`config.mk`:
```
export PLATFORM = asap7
export DESIGN_NAME = reg_file_sb
export DESIGN_NICKNAME = d
export VERILOG_FILES = /design/src/rtl/reg_file_sb_pkg.sv /design/src/rtl/reg_file_sb_scoreboard.sv /design/src/rtl/reg_file_sb.sv
export SDC_FILE = /design/constraint.sdc
export NUM_CORES = 2
export LEC_CHECK = 0
export ABC_AREA = 0
export BUFFER_PORTS_ARGS = -buffer_cell BUFx2_ASAP7_75t_R
export CAP_MARGIN = 20
export CORE_ASPECT_RATIO = 0.5
export CORE_MARGIN = 3
export CORE_UTILIZATION = 63
export CORNER = BC
export DETAILED_ROUTE_END_ITERATION = 16
export HOLD_SLACK_MARGIN = 5.0
export MAX_ROUTING_LAYER = M5
export PLACE_DENSITY_LB_ADDON = 0.3
export RECOVER_POWER = 25
export SLEW_MARGIN = 20
export SYNTH_ARGS = -nofsm -noshare
export SYNTH_HDL_FRONTEND = slang
export SYNTH_SLANG_ARGS = --single-unit
```
`constraint.sdc`:
```
# times in ps, capacitances in fF
create_clock -name clk -period 570 [get_ports clk]
set_input_delay 114 -clock clk [delete_from_list [all_inputs] [get_ports clk]]
set_output_delay 114 -clock clk [all_outputs]
set_load 2 [all_outputs]
```
`src/rtl/reg_file_sb_pkg.sv`:
```
// Shared constants for the register file and its write scoreboard.
package reg_file_sb_pkg;

    localparam int unsigned REG_NUM    = 32;
    localparam int unsigned DATA_WIDTH = 32;
    localparam int unsigned ADDR_WIDTH = 5;
    localparam int unsigned PEND_WIDTH = 2;

    localparam logic [DATA_WIDTH-1:0] ZERO_WORD     = '0;
    localparam logic [ADDR_WIDTH-1:0] ZERO_REG_ADDR = '0;

    typedef logic [PEND_WIDTH-1:0] pend_t;

endpackage

```
`src/rtl/reg_file_sb_scoreboard.sv`:
```
// Per-register pending-write counters, RAW/full stall and sticky error flag.
module reg_scoreboard
    import reg_file_sb_pkg::*;
#(
    parameter int unsigned REG_NUM    = reg_file_sb_pkg::REG_NUM,
    parameter int unsigned ADDR_WIDTH = reg_file_sb_pkg::ADDR_WIDTH,
    parameter int unsigned PEND_WIDTH = reg_file_sb_pkg::PEND_WIDTH
) (
    input  logic                  clk,
    input  logic                  rst,
    input  logic                  read_en_1,
    input  logic [ADDR_WIDTH-1:0] read_addr_1,
    input  logic                  read_en_2,
    input  logic [ADDR_WIDTH-1:0] read_addr_2,
    input  logic                  issue_en,
    input  logic                  issue_write_en,
    input  logic [ADDR_WIDTH-1:0] issue_write_addr,
    input  logic                  write_en,
    input  logic [ADDR_WIDTH-1:0] write_addr,
    output logic                  stall,
    output logic                  sb_err
);

    logic [PEND_WIDTH-1:0] cnt [REG_NUM];
    logic [REG_NUM-1:0]    fire;
    logic [REG_NUM-1:0]    retire;
    logic                  raw_1, raw_2, full, err_hit;

    // Hazard detection; a retiring last write releases the stall in the same cycle
    // because the read ports bypass the write-back data.
    always_comb begin
        raw_1 = read_en_1 && (read_addr_1 != '0) && (cnt[read_addr_1] != '0)
                && !(write_en && (write_addr == read_addr_1) && (cnt[read_addr_1] == PEND_WIDTH'(1)));
        raw_2 = read_en_2 && (read_addr_2 != '0) && (cnt[read_addr_2] != '0)
                && !(write_en && (write_addr == read_addr_2) && (cnt[read_addr_2] == PEND_WIDTH'(1)));
        full  = issue_write_en && (issue_write_addr != '0) && (cnt[issue_write_addr] == '1)
                && !(write_en && (write_addr == issue_write_addr));
        stall = !rst && (raw_1 || raw_2 || full);
        err_hit = write_en && (write_addr != '0) && (cnt[write_addr] == '0);
    end

    // Per-register issue (fire) and write-back (retire) strobes; index 0 never tracked.
    always_comb begin
        fire   = '0;
        retire = '0;
        for (int unsigned r = 1; r < REG_NUM; r++) begin
            fire[r]   = issue_en && !stall && issue_write_en && (issue_write_addr == ADDR_WIDTH'(r));
            retire[r] = write_en && (write_addr == ADDR_WIDTH'(r));
        end
    end

    // Counter update and sticky error capture.
    always_ff @(posedge clk) begin
        if (rst) begin
            for (int unsigned r = 0; r < REG_NUM; r++) cnt[r] <= '0;
            sb_err <= 1'b0;
        end else begin
            for (int unsigned r = 1; r < REG_NUM; r++) begin
                if (fire[r] && !retire[r])
                    cnt[r] <= cnt[r] + PEND_WIDTH'(1);
                else if (retire[r] && !fire[r] && (cnt[r] != '0))
                    cnt[r] <= cnt[r] - PEND_WIDTH'(1);
            end
            if (err_hit) sb_err <= 1'b1;
        end
    end

endmodule

```
`src/rtl/reg_file_sb.sv`:
```
// Register file with WB->read bypass, $zero hardwired, plus pending-write scoreboard.
module reg_file_sb
    import reg_file_sb_pkg::*;
#(
    parameter int unsigned REG_NUM    = reg_file_sb_pkg::REG_NUM,
    parameter int unsigned DATA_WIDTH = reg_file_sb_pkg::DATA_WIDTH,
    parameter int unsigned ADDR_WIDTH = reg_file_sb_pkg::ADDR_WIDTH,
    parameter int unsigned PEND_WIDTH = reg_file_sb_pkg::PEND_WIDTH
) (
    input  logic                  clk,
    input  logic                  rst,
    input  logic                  read_en_1,
    input  logic [ADDR_WIDTH-1:0] read_addr_1,
    output logic [DATA_WIDTH-1:0] read_data_1,
    input  logic                  read_en_2,
    input  logic [ADDR_WIDTH-1:0] read_addr_2,
    output logic [DATA_WIDTH-1:0] read_data_2,
    input  logic                  issue_en,
    input  logic                  issue_write_en,
    input  logic [ADDR_WIDTH-1:0] issue_write_addr,
    input  logic                  write_en,
    input  logic [ADDR_WIDTH-1:0] write_addr,
    input  logic [DATA_WIDTH-1:0] write_data,
    output logic                  stall,
    output logic                  sb_err
);

    logic [DATA_WIDTH-1:0] regs [REG_NUM];

    // Register storage; writes to index 0 are dropped.
    always_ff @(posedge clk) begin
        if (rst) begin
            for (int unsigned r = 0; r < REG_NUM; r++) regs[r] <= '0;
        end else if (write_en && (write_addr != '0)) begin
            regs[write_addr] <= write_data;
        end
    end

    // Asynchronous read ports with same-cycle write-back bypass.
    always_comb begin
        read_data_1 = '0;
        read_data_2 = '0;
        if (!rst && read_en_1 && (read_addr_1 != '0))
            read_data_1 = (write_en && (write_addr == read_addr_1)) ? write_data : regs[read_addr_1];
        if (!rst && read_en_2 && (read_addr_2 != '0))
            read_data_2 = (write_en && (write_addr == read_addr_2)) ? write_data : regs[read_addr_2];
    end

    reg_scoreboard #(
        .REG_NUM    (REG_NUM),
        .ADDR_WIDTH (ADDR_WIDTH),
        .PEND_WIDTH (PEND_WIDTH)
    ) u_scoreboard (
        .clk              (clk),
        .rst              (rst),
        .read_en_1        (read_en_1),
        .read_addr_1      (read_addr_1),
        .read_en_2        (read_en_2),
        .read_addr_2      (read_addr_2),
        .issue_en         (issue_en),
        .issue_write_en   (issue_write_en),
        .issue_write_addr (issue_write_addr),
        .write_en         (write_en),
        .write_addr       (write_addr),
        .stall            (stall),
        .sb_err           (sb_err)
    );

endmodule

```
`asap7_excerpts/config.mk`:
```
# From asap7/config.mk (excerpt)
# The design's config.mk overrides what is set with ?=.
export DONT_USE_CELLS          = *x1p*_ASAP7* *xp*_ASAP7*
export DONT_USE_CELLS          += SDF* ICG*
export IO_PLACER_H             ?= M4
export IO_PLACER_V             ?= M5
export PLACE_DENSITY ?= 0.60
export MIN_ROUTING_LAYER       ?= M2
export MIN_CLK_ROUTING_LAYER   ?= M4
export MAX_ROUTING_LAYER       ?= M7
```
`asap7_excerpts/tech.lef`:
```
# From asap7/lef/asap7_tech_1x_201209.lef (excerpt)
LAYER M2
  TYPE ROUTING ;
  DIRECTION HORIZONTAL ;
  WIDTH 0.018 ;
  PITCH 0.045 0.036 ;
END M2
LAYER M3
  TYPE ROUTING ;
  DIRECTION VERTICAL ;
  PITCH 0.036 ;
  WIDTH 0.018 ;
END M3
LAYER M4
  TYPE ROUTING ;
  DIRECTION HORIZONTAL ;
  PITCH 0.048 ;
  WIDTH 0.024 ;
END M4
LAYER M5
  TYPE ROUTING ;
  DIRECTION VERTICAL ;
  PITCH 0.048 ;
  WIDTH 0.024 ;
END M5
LAYER M6
  TYPE ROUTING ;
  DIRECTION HORIZONTAL ;
  PITCH 0.064 ;
  WIDTH 0.032 ;
END M6
LAYER M7
  TYPE ROUTING ;
  DIRECTION VERTICAL ;
  PITCH 0.064 ;
  WIDTH 0.032 ;
  TYPE ROUTING ;
  DIRECTION VERTICAL ;
END M7
# From asap7/lef/asap7sc7p5t_28_R_1x_220121a.lef (excerpt)
SITE asap7sc7p5t
  CLASS CORE ;
  SIZE 0.054 BY 0.270 ;
END asap7sc7p5t
```
`asap7_excerpts/setRC.tcl`:
```
# From asap7/setRC.tcl (excerpt)
# Resistance in kohm and capacitance in fF, per um of wire. Final timing uses extracted values instead.
set_layer_rc -layer M2 -resistance 4.62311E-02 -capacitance 1.84542E-01
set_layer_rc -layer M3 -resistance 3.63251E-02 -capacitance 1.53955E-01
set_layer_rc -layer M4 -resistance 2.03083E-02 -capacitance 1.89434E-01
set_layer_rc -layer M5 -resistance 1.93005E-02 -capacitance 1.71593E-01
set_layer_rc -layer M6 -resistance 1.18619E-02 -capacitance 1.76146E-01
set_layer_rc -layer M7 -resistance 1.25311E-02 -capacitance 1.47030E-01
set_wire_rc -signal -resistance 3.23151E-02 -capacitance 1.73323E-01
set_wire_rc -clock -resistance 5.13971E-02 -capacitance 1.44549E-01
```
`asap7_excerpts/cells.lib`:
```
/* Parts of the Liberty data used for synthesis and timing (excerpt, values as in the source).
   Cells: for some kinds of gate, the type with the most total area after synthesis. It also covers
   part of the worst setup path after synthesis. Delay tables are given for some arcs of that path.
   Of an arc's conditions, only those that set its delay on the path are kept. The other tables are
   samples, cut to their first index points. Units and nominal conditions, the same in each file,
   are given once. Other cells, attributes and tables are omitted. */
/* asap7/lib/NLDM/asap7sc7p5t_AO_RVT_FF_nldm_211120.lib.gz */
library (asap7sc7p5t_AO_RVT_FF_nldm_211120) {
  delay_model : table_lookup;
  capacitive_load_unit (1,ff);
  leakage_power_unit : "1pW";
  time_unit : "1ps";
  voltage_unit : "1V";
  nom_temperature : 0;
  nom_voltage : 0.77;
  operating_conditions (PVT_0P77V_0C) {
    process : 1;
    temperature : 0;
    voltage : 0.77;
  }
  lu_table_template (delay_template_7x7_x1) {
    variable_1 : input_net_transition;
    variable_2 : total_output_net_capacitance;
  }
  cell (AO21x1_ASAP7_75t_R) {
    area : 0.08748;
    pin (Y) {
      direction : output;
      function : "(A1 * A2) + (B)";
      max_capacitance : 46.08;
      timing () {
        related_pin : "A2";
        timing_sense : positive_unate;
        timing_type : combinational;
        cell_fall (delay_template_7x7_x1) {
          index_1 ("5, 10, 20, 40, 80, 160, 320");
          index_2 ("0.72, 1.44, 2.88, 5.76, 11.52, 23.04, 46.08");
          values ( \
            "13.5205, 15.6911, 19.4653, 26.3651, 39.7711, 66.3741, 119.53", \
            "14.8948, 17.0571, 20.8193, 27.7271, 41.1169, 67.7302, 120.902", \
            "17.4909, 19.6835, 23.4778, 30.3877, 43.7983, 70.4115, 123.585", \
            "21.1703, 23.4258, 27.2584, 34.3194, 47.8001, 74.4034, 127.569", \
            "26.5069, 28.8672, 32.8303, 39.9146, 53.4545, 80.2446, 133.423", \
            "34.1768, 36.7735, 40.9373, 48.097, 61.5962, 88.3598, 141.811", \
            "45.7735, 48.6897, 53.2838, 60.7222, 74.4077, 100.927, 154.238" \
          );
        }
      }
    }
    pin (A1) {
      direction : input;
      capacitance : 0.620008;
      rise_capacitance : 0.620008;
      fall_capacitance : 0.611597;
    }
    pin (A2) {
      direction : input;
      capacitance : 0.634173;
      rise_capacitance : 0.634173;
      fall_capacitance : 0.634001;
    }
    pin (B) {
      direction : input;
      capacitance : 0.634463;
      rise_capacitance : 0.626818;
      fall_capacitance : 0.634463;
    }
  }
}
/* asap7/lib/NLDM/asap7sc7p5t_INVBUF_RVT_FF_nldm_220122.lib.gz */
library (asap7sc7p5t_INVBUF_RVT_FF_nldm_211120) {
  lu_table_template (delay_template_7x7_x1) {
    variable_1 : input_net_transition;
    variable_2 : total_output_net_capacitance;
  }
  cell (BUFx3_ASAP7_75t_R) {
    area : 0.08748;
    pin (Y) {
      direction : output;
      function : "A";
      max_capacitance : 92.16;
      timing () {
        related_pin : "A";
        timing_sense : positive_unate;
        timing_type : combinational;
        cell_fall (delay_template_7x7_x1) {
          index_1 ("5, 10, 20, 40, 80, 160, 320");
          index_2 ("1.44, 2.88, 5.76, 11.52, 23.04, 46.08, 92.16");
          values ( \
            "12.1753, 13.7857, 16.5021, 21.2998, 30.376, 48.2728, 83.9723", \
            "13.7892, 15.4008, 18.1104, 22.91, 31.9999, 49.9048, 85.5989", \
            "16.8735, 18.4813, 21.196, 26.0084, 35.091, 52.977, 88.6855", \
            "21.4569, 23.1935, 26.0286, 30.9357, 40.0614, 57.9568, 93.6266", \
            "27.9178, 29.7985, 32.795, 37.8172, 47.0131, 64.9496, 100.498", \
            "36.7644, 38.8452, 42.1467, 47.4446, 56.6964, 74.5096, 110.114", \
            "49.6091, 51.953, 55.6697, 61.3955, 71.0156, 88.8578, 124.479" \
          );
        }
      }
    }
    pin (A) {
      direction : input;
      capacitance : 0.693513;
      rise_capacitance : 0.693366;
      fall_capacitance : 0.693513;
    }
  }
}
/* asap7/lib/NLDM/asap7sc7p5t_OA_RVT_FF_nldm_211120.lib.gz */
library (asap7sc7p5t_OA_RVT_FF_nldm_211120) {
  lu_table_template (delay_template_7x7_x1) {
    variable_1 : input_net_transition;
    variable_2 : total_output_net_capacitance;
  }
  cell (OA211x2_ASAP7_75t_R) {
    area : 0.11664;
    leakage_power () {
      value : 109.87;
    }
    pin (Y) {
      direction : output;
      function : "(A1 * B * C) + (A2 * B * C)";
      max_capacitance : 92.16;
      timing () {
        related_pin : "C";
        timing_sense : positive_unate;
        timing_type : combinational;
        when : "(A1 * A2 * B)";
        cell_fall (delay_template_7x7_x1) {
          index_1 ("5, 10, 20, 40, 80, 160, 320");
          index_2 ("1.44, 2.88, 5.76, 11.52, 23.04, 46.08, 92.16");
          values ( \
            "27.1437, 30.0481, 34.6625, 42.3958, 56.3538, 83.3534, 137.074", \
            "28.6706, 31.5883, 36.2155, 43.9349, 57.895, 84.929, 138.605", \
            "31.9513, 34.8739, 39.486, 47.2416, 61.2327, 88.2592, 141.959", \
            "39.046, 41.9706, 46.5695, 54.2892, 68.2576, 95.2904, 148.977", \
            "51.105, 54.2167, 59.0118, 66.8086, 80.8461, 107.709, 161.442", \
            "68.6112, 72.0345, 77.2663, 85.5249, 99.8177, 126.838, 180.398", \
            "94.7547, 98.6063, 104.514, 113.382, 128.08, 155.176, 208.584" \
          );
        }
      }
    }
    pin (A1) {
      direction : input;
      capacitance : 0.541166;
      rise_capacitance : 0.536639;
      fall_capacitance : 0.541166;
    }
    pin (A2) {
      direction : input;
      capacitance : 0.570419;
      rise_capacitance : 0.570067;
      fall_capacitance : 0.570419;
    }
    pin (B) {
      direction : input;
      capacitance : 0.437017;
      rise_capacitance : 0.437017;
      fall_capacitance : 0.430291;
    }
    pin (C) {
      direction : input;
      capacitance : 0.447261;
      rise_capacitance : 0.447261;
      fall_capacitance : 0.439142;
    }
  }
}
/* asap7/lib/NLDM/asap7sc7p5t_SIMPLE_RVT_FF_nldm_211120.lib.gz */
library (asap7sc7p5t_SIMPLE_RVT_FF_nldm_250407) {
  cell (NAND2x1_ASAP7_75t_R) {
    area : 0.08748;
    cell_leakage_power : 73.0228;
    leakage_power () {
      value : 73.0228;
    }
    pin (Y) {
      direction : output;
      function : "(!A) + (!B)";
      max_capacitance : 46.08;
    }
    pin (A) {
      direction : input;
      capacitance : 1.07898;
      rise_capacitance : 1.07898;
      fall_capacitance : 1.04531;
    }
    pin (B) {
      direction : input;
      capacitance : 1.08055;
      rise_capacitance : 1.07894;
      fall_capacitance : 1.08055;
    }
  }
}
/* asap7/lib/NLDM/asap7sc7p5t_SEQ_RVT_FF_nldm_220123.lib */
library (asap7sc7p5t_SEQ_RVT_FF_nldm_220123) {
  power_lut_template (passive_power_template_7x1) {
    variable_1 : input_transition_time;
  }
  cell (DFFHQNx1_ASAP7_75t_R) {
    area : 0.2916;
    leakage_power () {
      value : 150.698;
    }
    pin (QN) {
      direction : output;
      function : "IQN";
      max_capacitance : 46.08;
    }
    pin (CLK) {
      direction : input;
      capacitance : 0.52201;
      rise_capacitance : 0.517449;
      fall_capacitance : 0.52201;
      internal_power () {
        when : "(!D * !QN)";
        fall_power (passive_power_template_7x1) {
          index_1 ("5, 10");
          values ( \
            "0.729938, 0.724046" \
          );
        }
      }
    }
    pin (D) {
      direction : input;
      capacitance : 0.62135;
      rise_capacitance : 0.62135;
      fall_capacitance : 0.619256;
    }
    ff (IQN,IQNN) {
      clocked_on : "CLK";
      next_state : "!D";
    }
  }
}
```
# [Word level (Yosys, flattened, before mapping)]
# Memories as Yosys holds them, arrays and structs flattened.
# Cells that the tools add are included.
[word_totals] elab_cells=772 ramBits=1088 out_inout_bits=66 n_memories=2 regBits=1
[mem_list] memory="regs" depth=32 word_bits=32 read_ports=2 rd_ports_with_merged_regs=0 wr=32 line="reg_file_sb.sv:28" rtl="logic [DATA_WIDTH-1:0] regs [REG_NUM];"
[mem_list] memory="u_scoreboard.cnt" depth=32 word_bits=2 read_ports=35 rd_ports_with_merged_regs=0 wr=32 line="reg_file_sb_scoreboard.sv:24" rtl="logic [PEND_WIDTH-1:0] cnt [REG_NUM];"
[op_classes] mux=291 n_bitwise=62 n_addsub=62 reduce_logical=286 eq_ne=68
[ops] op="2-to-1 mux 1 bit" n=223
[ops] op="logical AND 1 bit" n=178
[ops] op="== test 5 bit, second input constant" n=32
[ops] op="2-to-1 mux 32 bit" n=5
[ops] op="2-to-1 mux 2 bit" n=62
[ops] op="== test 5 x 4 -> 1 bit, second input constant" n=16
[ops] op="zero test 1 bit" n=67
[ops] op="nonzero test 2 bit" n=33
[ops] op="adder 2 x 1 -> 2 bit, second input constant" n=31
[ops] op="OR 1 bit" n=62
[ops] op="subtractor 2 x 1 -> 2 bit, second input constant" n=31
[ops] op="== test 5 x 3 -> 1 bit, second input constant" n=8
[ops] op="OR reduction 32 bit" n=1
[ops] op="== test 5 x 2 -> 1 bit, second input constant" n=4
[ops] op="nonzero test 5 bit" n=4
[ops] op="== test 5 bit" n=3
[ops] op="== test 5 x 1 -> 1 bit, second input constant" n=2
[ops] op="2-to-1 mux 5 bit" n=1
[ops] op="== test 2 x 1 -> 1 bit, second input constant" n=2
[ops] op="== test 2 bit, second input constant" n=1
[ops] op="zero test 2 bit" n=1
[ops] op="logical OR 1 bit" n=2

# [Logic depth before layout (Yosys ltp)]
[depth] ltp_word=20 ltp_mapped=15 depth_no_buf=11

# [Hierarchy]
# From an unflattened synthesis, not the netlist that was laid out.
[unflattened] cells_unflattened=8155 area_unflattened_um2=994.123
[modules_own_cells] mod="reg_file_sb" n_inst=1 seq_area_each_um2=289.267 cells_each=7113 area_per_inst_um2=882.280
[modules_own_cells] mod="reg_scoreboard" n_inst=1 seq_area_each_um2=18.371 cells_each=1042 area_per_inst_um2=111.843

# [Worst setup path after synthesis]
# OpenSTA, ideal clock, no wires.
[synth_timing] path_type="input to output" start="input read_addr_1[0]" end="output read_data_1[12]" cell_stages=12 setup_slack_ps=83.6 arrival_time_ps=372.4 path_buffers=7 cell_sequence="BUFx3 > BUFx3 > BUFx3 > BUFx3 > BUFx2 > BUFx2 > BUFx2 > OA211x2 > OR3x1 > AO32x1 > AO21x1 > OA21x2"
[synth_via] elab_chain_cells=4 elab_cells_between_ends=7
[synth_rtl] item="start: declaration" line="reg_file_sb.sv:13" rtl="input logic [ADDR_WIDTH-1:0] read_addr_1,"
[synth_rtl] item="branches (longest 3 deep; another with memory read (32 x 32 bit))"
[synth_rtl] item="2-to-1 mux 32 bit *" line="reg_file_sb.sv:43" rtl="if (!rst && read_en_1 && (read_addr_1 != '0))"
[synth_rtl] item="end: declaration" line="reg_file_sb.sv:14" rtl="output logic [DATA_WIDTH-1:0] read_data_1,"
# Every way passes the cells marked *.

# [Final worst setup path]
[layout_timing] start="input read_addr_1[1]" end="output read_data_1[26]"
# The elaborated chain is that of the path after synthesis.

# [Cells and area after synthesis, for the excerpt's cell types]
[synth_cells_by_type] lib_cell="DFFHQNx1" n=1055 total_area_um2=307.638
[synth_cells_by_type] lib_cell="OA211x2" n=1186 total_area_um2=138.335
[synth_cells_by_type] lib_cell="NAND2x1" n=1116 total_area_um2=97.628
[synth_cells_by_type] lib_cell="AO21x1" n=382 total_area_um2=33.417
[synth_cells_by_type] lib_cell="BUFx3" n=17 total_area_um2=1.487
[synth_cells_by_type] lib_cell="other types (37)" n=4211 total_area_um2=353.842
[synth_cells_by_type] lib_cell="all cells" n=7967 total_area_um2=932.347

# [Slew, load and delay along the worst setup path after synthesis]
# OpenSTA, ideal clock, no wires.
[synth_launch] path_type="input to output" input_arrival_ps=114.0
[synth_arcs] lib_cell="BUFx3" pins="A->Y" edge_in_out="fall->fall" input_slew_ps=0.0 fanout=6 load_fF=4.54 arc_delay_ps=13.7
[synth_arcs] lib_cell="BUFx3" pins="A->Y" edge_in_out="fall->fall" input_slew_ps=10.8 fanout=10 load_fF=8.48 arc_delay_ps=20.6
[synth_arcs] lib_cell="BUFx3" pins="A->Y" edge_in_out="fall->fall" input_slew_ps=17.1 fanout=10 load_fF=5.88 arc_delay_ps=20.4
[synth_arcs] lib_cell="BUFx3" pins="A->Y" edge_in_out="fall->fall" input_slew_ps=13.1 fanout=10 load_fF=5.88 arc_delay_ps=19.2
[synth_arcs] lib_cell="BUFx2" pins="A->Y" edge_in_out="fall->fall" input_slew_ps=13.0 fanout=10 load_fF=8.27 arc_delay_ps=25.0
[synth_arcs] lib_cell="BUFx2" pins="A->Y" edge_in_out="fall->fall" input_slew_ps=23.4 fanout=10 load_fF=9.79 arc_delay_ps=29.9
[synth_arcs] lib_cell="BUFx2" pins="A->Y" edge_in_out="fall->fall" input_slew_ps=27.2 fanout=10 load_fF=5.52 arc_delay_ps=25.7
[synth_arcs] lib_cell="OA211x2" pins="C->Y" edge_in_out="fall->fall" input_slew_ps=17.1 fanout=1 load_fF=0.65 arc_delay_ps=29.4
[synth_arcs] lib_cell="OR3x1" pins="C->Y" edge_in_out="fall->fall" input_slew_ps=9.2 fanout=1 load_fF=0.51 arc_delay_ps=19.8
[synth_arcs] lib_cell="AO32x1" pins="A3->Y" edge_in_out="fall->fall" input_slew_ps=7.6 fanout=1 load_fF=0.63 arc_delay_ps=22.1
[synth_arcs] lib_cell="AO21x1" pins="A2->Y" edge_in_out="fall->fall" input_slew_ps=8.4 fanout=1 load_fF=0.65 arc_delay_ps=14.2
[synth_arcs] lib_cell="OA21x2" pins="A2->Y" edge_in_out="fall->fall" input_slew_ps=7.1 fanout=1 load_fF=2.00 arc_delay_ps=18.4
[synth_capture] arrival_time_ps=372.4 required_ps=456.0 setup_slack_ps=83.6

==> flow_summary.yaml <==
status:
  run_status: "complete, but fails checks"
  violations: "capacitance limit, slew limit, setup timing"
synthesis:
  synth_seq_area_share_pct: 33.0
  netlist_area_sq_um: 932
  synth_cell_types: 42
  synth_seq_cells: 1055
  async_flop_share_pct: 0
  synth_warnings: 1
  syn_nets: 8026
  syn_inst: 7967
  ys.flop_type: "DFFHQNx1"
  synth.avg_cell_area_sq_um: 0.117
cts:
  clkTransAtPathRegs_ps: 18
  htreeDepth: 2
  clock_sinks: 1055
  cts_buffers: 48
  post-cts-setup-buffer-count: 0
  cts_tree: "done"
  cts_buffer_depth: 3
  clockRootBuffer: "BUFx16f"
  clkLatencyLatePin_ps: 82
placement:
  portBuffers: 124
  dp_hpwl_um: 18500
  dp_slack_ps: 16.7
  place_congestion: 0.711
run:
  maxCapViolations: 2
timing:
  max_freq_mhz: 1740
  period_share_pct: 101
  tightest_slew_ps: 435
  skew_ps: 10.2
  period_minus_slack_ps: 575
  hold_viol: 0
  rsz0062_at_grt: "false"
  setup_viol_count_final: 1
  max-slew-margin-rel_pct: -35.8
  drv_slew: 117
  fin_ws_ps: -4.75
  holdWs_ps: 40.1
die:
  core-area_sq_um: 1450
  row_count: 99
  start_util_pct: 64.1
  die_h_um: 33.2
  die_w_um: 60.4
  io_pins: 125
  die_area_sq_um: 2010
critical_path:
  critPathRequiredTime_ps: 456
  crit_type: "input port to output pin"
  start_kind: "input port"
  cp.arrival_ps: 461
  critPathMaxFanout: 39
  cp-end-kind: "output pin"
cells_and_area:
  drive_gt1_share_pct: 27.5
  num_antenna_cells: 0
  nets: 7523
  final_util_pct: 64.6
  synthToLayoutAreaGrowth_pct: 0.727
  filler_cell_count: 7799
drt:
  initialDrtViolationCount: 3425
  vias_per_cell: 10.6
  wire_per_inst_um: 3.98
  vias: 83000
  routed_wl_um: 31000
  post-route-drc-count: 0
  dr.pass1.iters: 5
  ant_nets: 0
pwr:
  sw_frac_of_total_pct: 27.0
  seq_power_share_pct: 43.9
  peakVddDrop_v: 0.00373
  leakage_nw: 645
  pwr-share-clk_pct: 38.9
  intPower_w: 0.00471
  p_per_area_nw_per_um2: 6880
  switchingPower_w: 0.00174
  comb_power_share_pct: 17.2
global_route:
  grt_pass1_wl_um: 43200
  grt_max_degree: 115
  grt_usage_pct: 22.6
  grt_overflow: 0
  grt_pass1_vias: 66100
hold_path:
  holdCritPathClass: "register to register"
-- cells by family (layout without fill, tap and decap cells) --
logic type | count (synthesis) | count (layout) | synth area share, %
xor+xnor | 32 | 32 | 0.550
buf+inv | 1914 | 1451 | 12.0
simple gates | 2261 | 2261 | 21.5
compound gates | 2705 | 2705 | 32.9
flops | 1055 | 1055 | 33.0
-- registers in the layout (all words and copies together) (netlist names) --
name,count
u_scoreboard.cnt,62
u_scoreboard.sb_err,1
regs,992
-- layer usage --
layer | vias up | routed length [um] | global-route usage [%]
M7 | - | 0 | -
M6 | 0 | 0 | -
M5 | 0 | 759 | 1.91
M4 | 853 | 7520 | 6.48
M3 | 10700 | 14300 | 34.5
M2 | 43800 | 8470 | 41.5
M1 | 27700 | - | -
-- cell usage in the layout (no fill, tap or decap), types with 3 or more instances in the layout --
cell type / synthesis / layout
BUFx16f: 0 / 8
AND3x2: 0 / 3
OA211x2: 1186 / 1186
AND3x1: 166 / 162
AO221x1: 43 / 43
AND4x1: 56 / 56
NAND2x1: 1116 / 1116
DFFHQNx1: 1055 / 1055
OR3x1: 533 / 533
AO21x2: 4 / 5
BUFx6f: 4 / 76
AO31x2: 4 / 4
INVx1: 967 / 957
OA31x2: 4 / 4
OA21x2: 151 / 151
OA33x2: 4 / 4
AOI21x1: 19 / 19
OAI22x1: 40 / 40
XNOR2x2: 27 / 27
AO21x1: 382 / 381
BUFx2: 915 / 145
XOR2x2: 5 / 5
AOI211x1: 9 / 9
AO32x1: 802 / 802
AO22x1: 19 / 19
INVx3: 0 / 10
BUFx4f: 7 / 4
OR4x1: 38 / 38
INVx2: 3 / 8
OR5x1: 9 / 9
AND5x1: 10 / 10
BUFx3: 17 / 164
OAI21x1: 29 / 29
BUFx24: 0 / 49
NOR2x1: 148 / 148
NAND3x1: 7 / 7
AND2x2: 121 / 120
BUFx12: 0 / 19
OR2x2: 55 / 55
-- critical path, cell delays in order --
cell     delay [ps]
BUFx6f           15
INVx4            35
BUFx6f           28
OA211x2          41
OR3x1            20
OA211x2          25
OR3x1            20
OA211x2          27
AO21x1           25
AND2x2           20
BUFx2            18
-- final cells by class --
class | count | area [sq um] | area share [%]
Clock buffer | 77 | 27.4 | 2.91
Clock inverter | 13 | 2.00 | 0.213
Inverter | 970 | 42.7 | 4.55
Multi-Input combinational cell | 4998 | 513 | 54.6
Sequential cell | 1055 | 308 | 32.8
Tap cell | 299 | 8.72 | 0.928
Timing Repair Buffer | 391 | 38.1 | 4.06
-- per-stage QoR --
stage / TNS [ps] / cells / total power [W] / instance area [sq um]
finish: -4.75 / 7803 / 0.00646 / 939
global route: 0 / 7803 / 0.00650 / 939
CTS: 0 / 7800 / 0.00638 / 939
detailed placement: 0 / 7710 / 0.00400 / 910
global placement: 0 / 7708 / 0.00400 / 910
floorplan: 0 / 7967 / 0.00380 / 932
-- power groups by stage --
stage	clock network (W)	registers, W	logic [W]
2_1_floorplan	0	0.00294	0.000868
3_3_place_gp	0	0.00294	0.00105
3_5_place_dp	0	0.00294	0.00106
4_1_cts	0.00247	0.00284	0.00106
5_1_grt	0.00256	0.00284	0.00111
6_report	0.00251	0.00284	0.00111
-- Yosys cell counts, drive strengths merged, types with 40 or more instances --
| library cell | count | area share [%] |
|---|---|---|
| NAND2 | 1116 | 10 |
| AO221 | 43 | 0.67 |
| BUF | 944 | 7.5 |
| NOR2 | 148 | 1.4 |
| OR2 | 55 | 0.52 |
| AND3 | 166 | 1.6 |
| OR3 | 533 | 5.0 |
| DFFHQN | 1055 | 33 |
| OA211 | 1186 | 15 |
| AND2 | 121 | 1.1 |
| AO21 | 386 | 3.6 |
| AND4 | 56 | 0.61 |
| OA21 | 151 | 1.7 |
| AO32 | 802 | 10 |
| INV | 970 | 4.6 |
| OAI22 | 40 | 0.63 |
-- timing repair --
item	in CTS	in global routing
setup endpoints to repair	0	4
gates resized for setup	0	3
hold buffers	0	0
-- final timing paths --
| path | start | end | slack (ps) | cells after the start |
|---|---|---|---|---|
| worst max-delay path | read_addr_1[1] | read_data_1[26] | -5 | 11 |
| worst min-delay path | u_scoreboard.cnt[8][1] | u_scoreboard.cnt[8][1] | 40 | 1 |
| worst max register to register | u_scoreboard.cnt[13][0] | u_scoreboard.cnt[31][1] | 214 | 11 |
| worst min register to register | u_scoreboard.cnt[8][1] | u_scoreboard.cnt[8][1] | 40 | 1 |
Power figures use the tool's default switching activity.
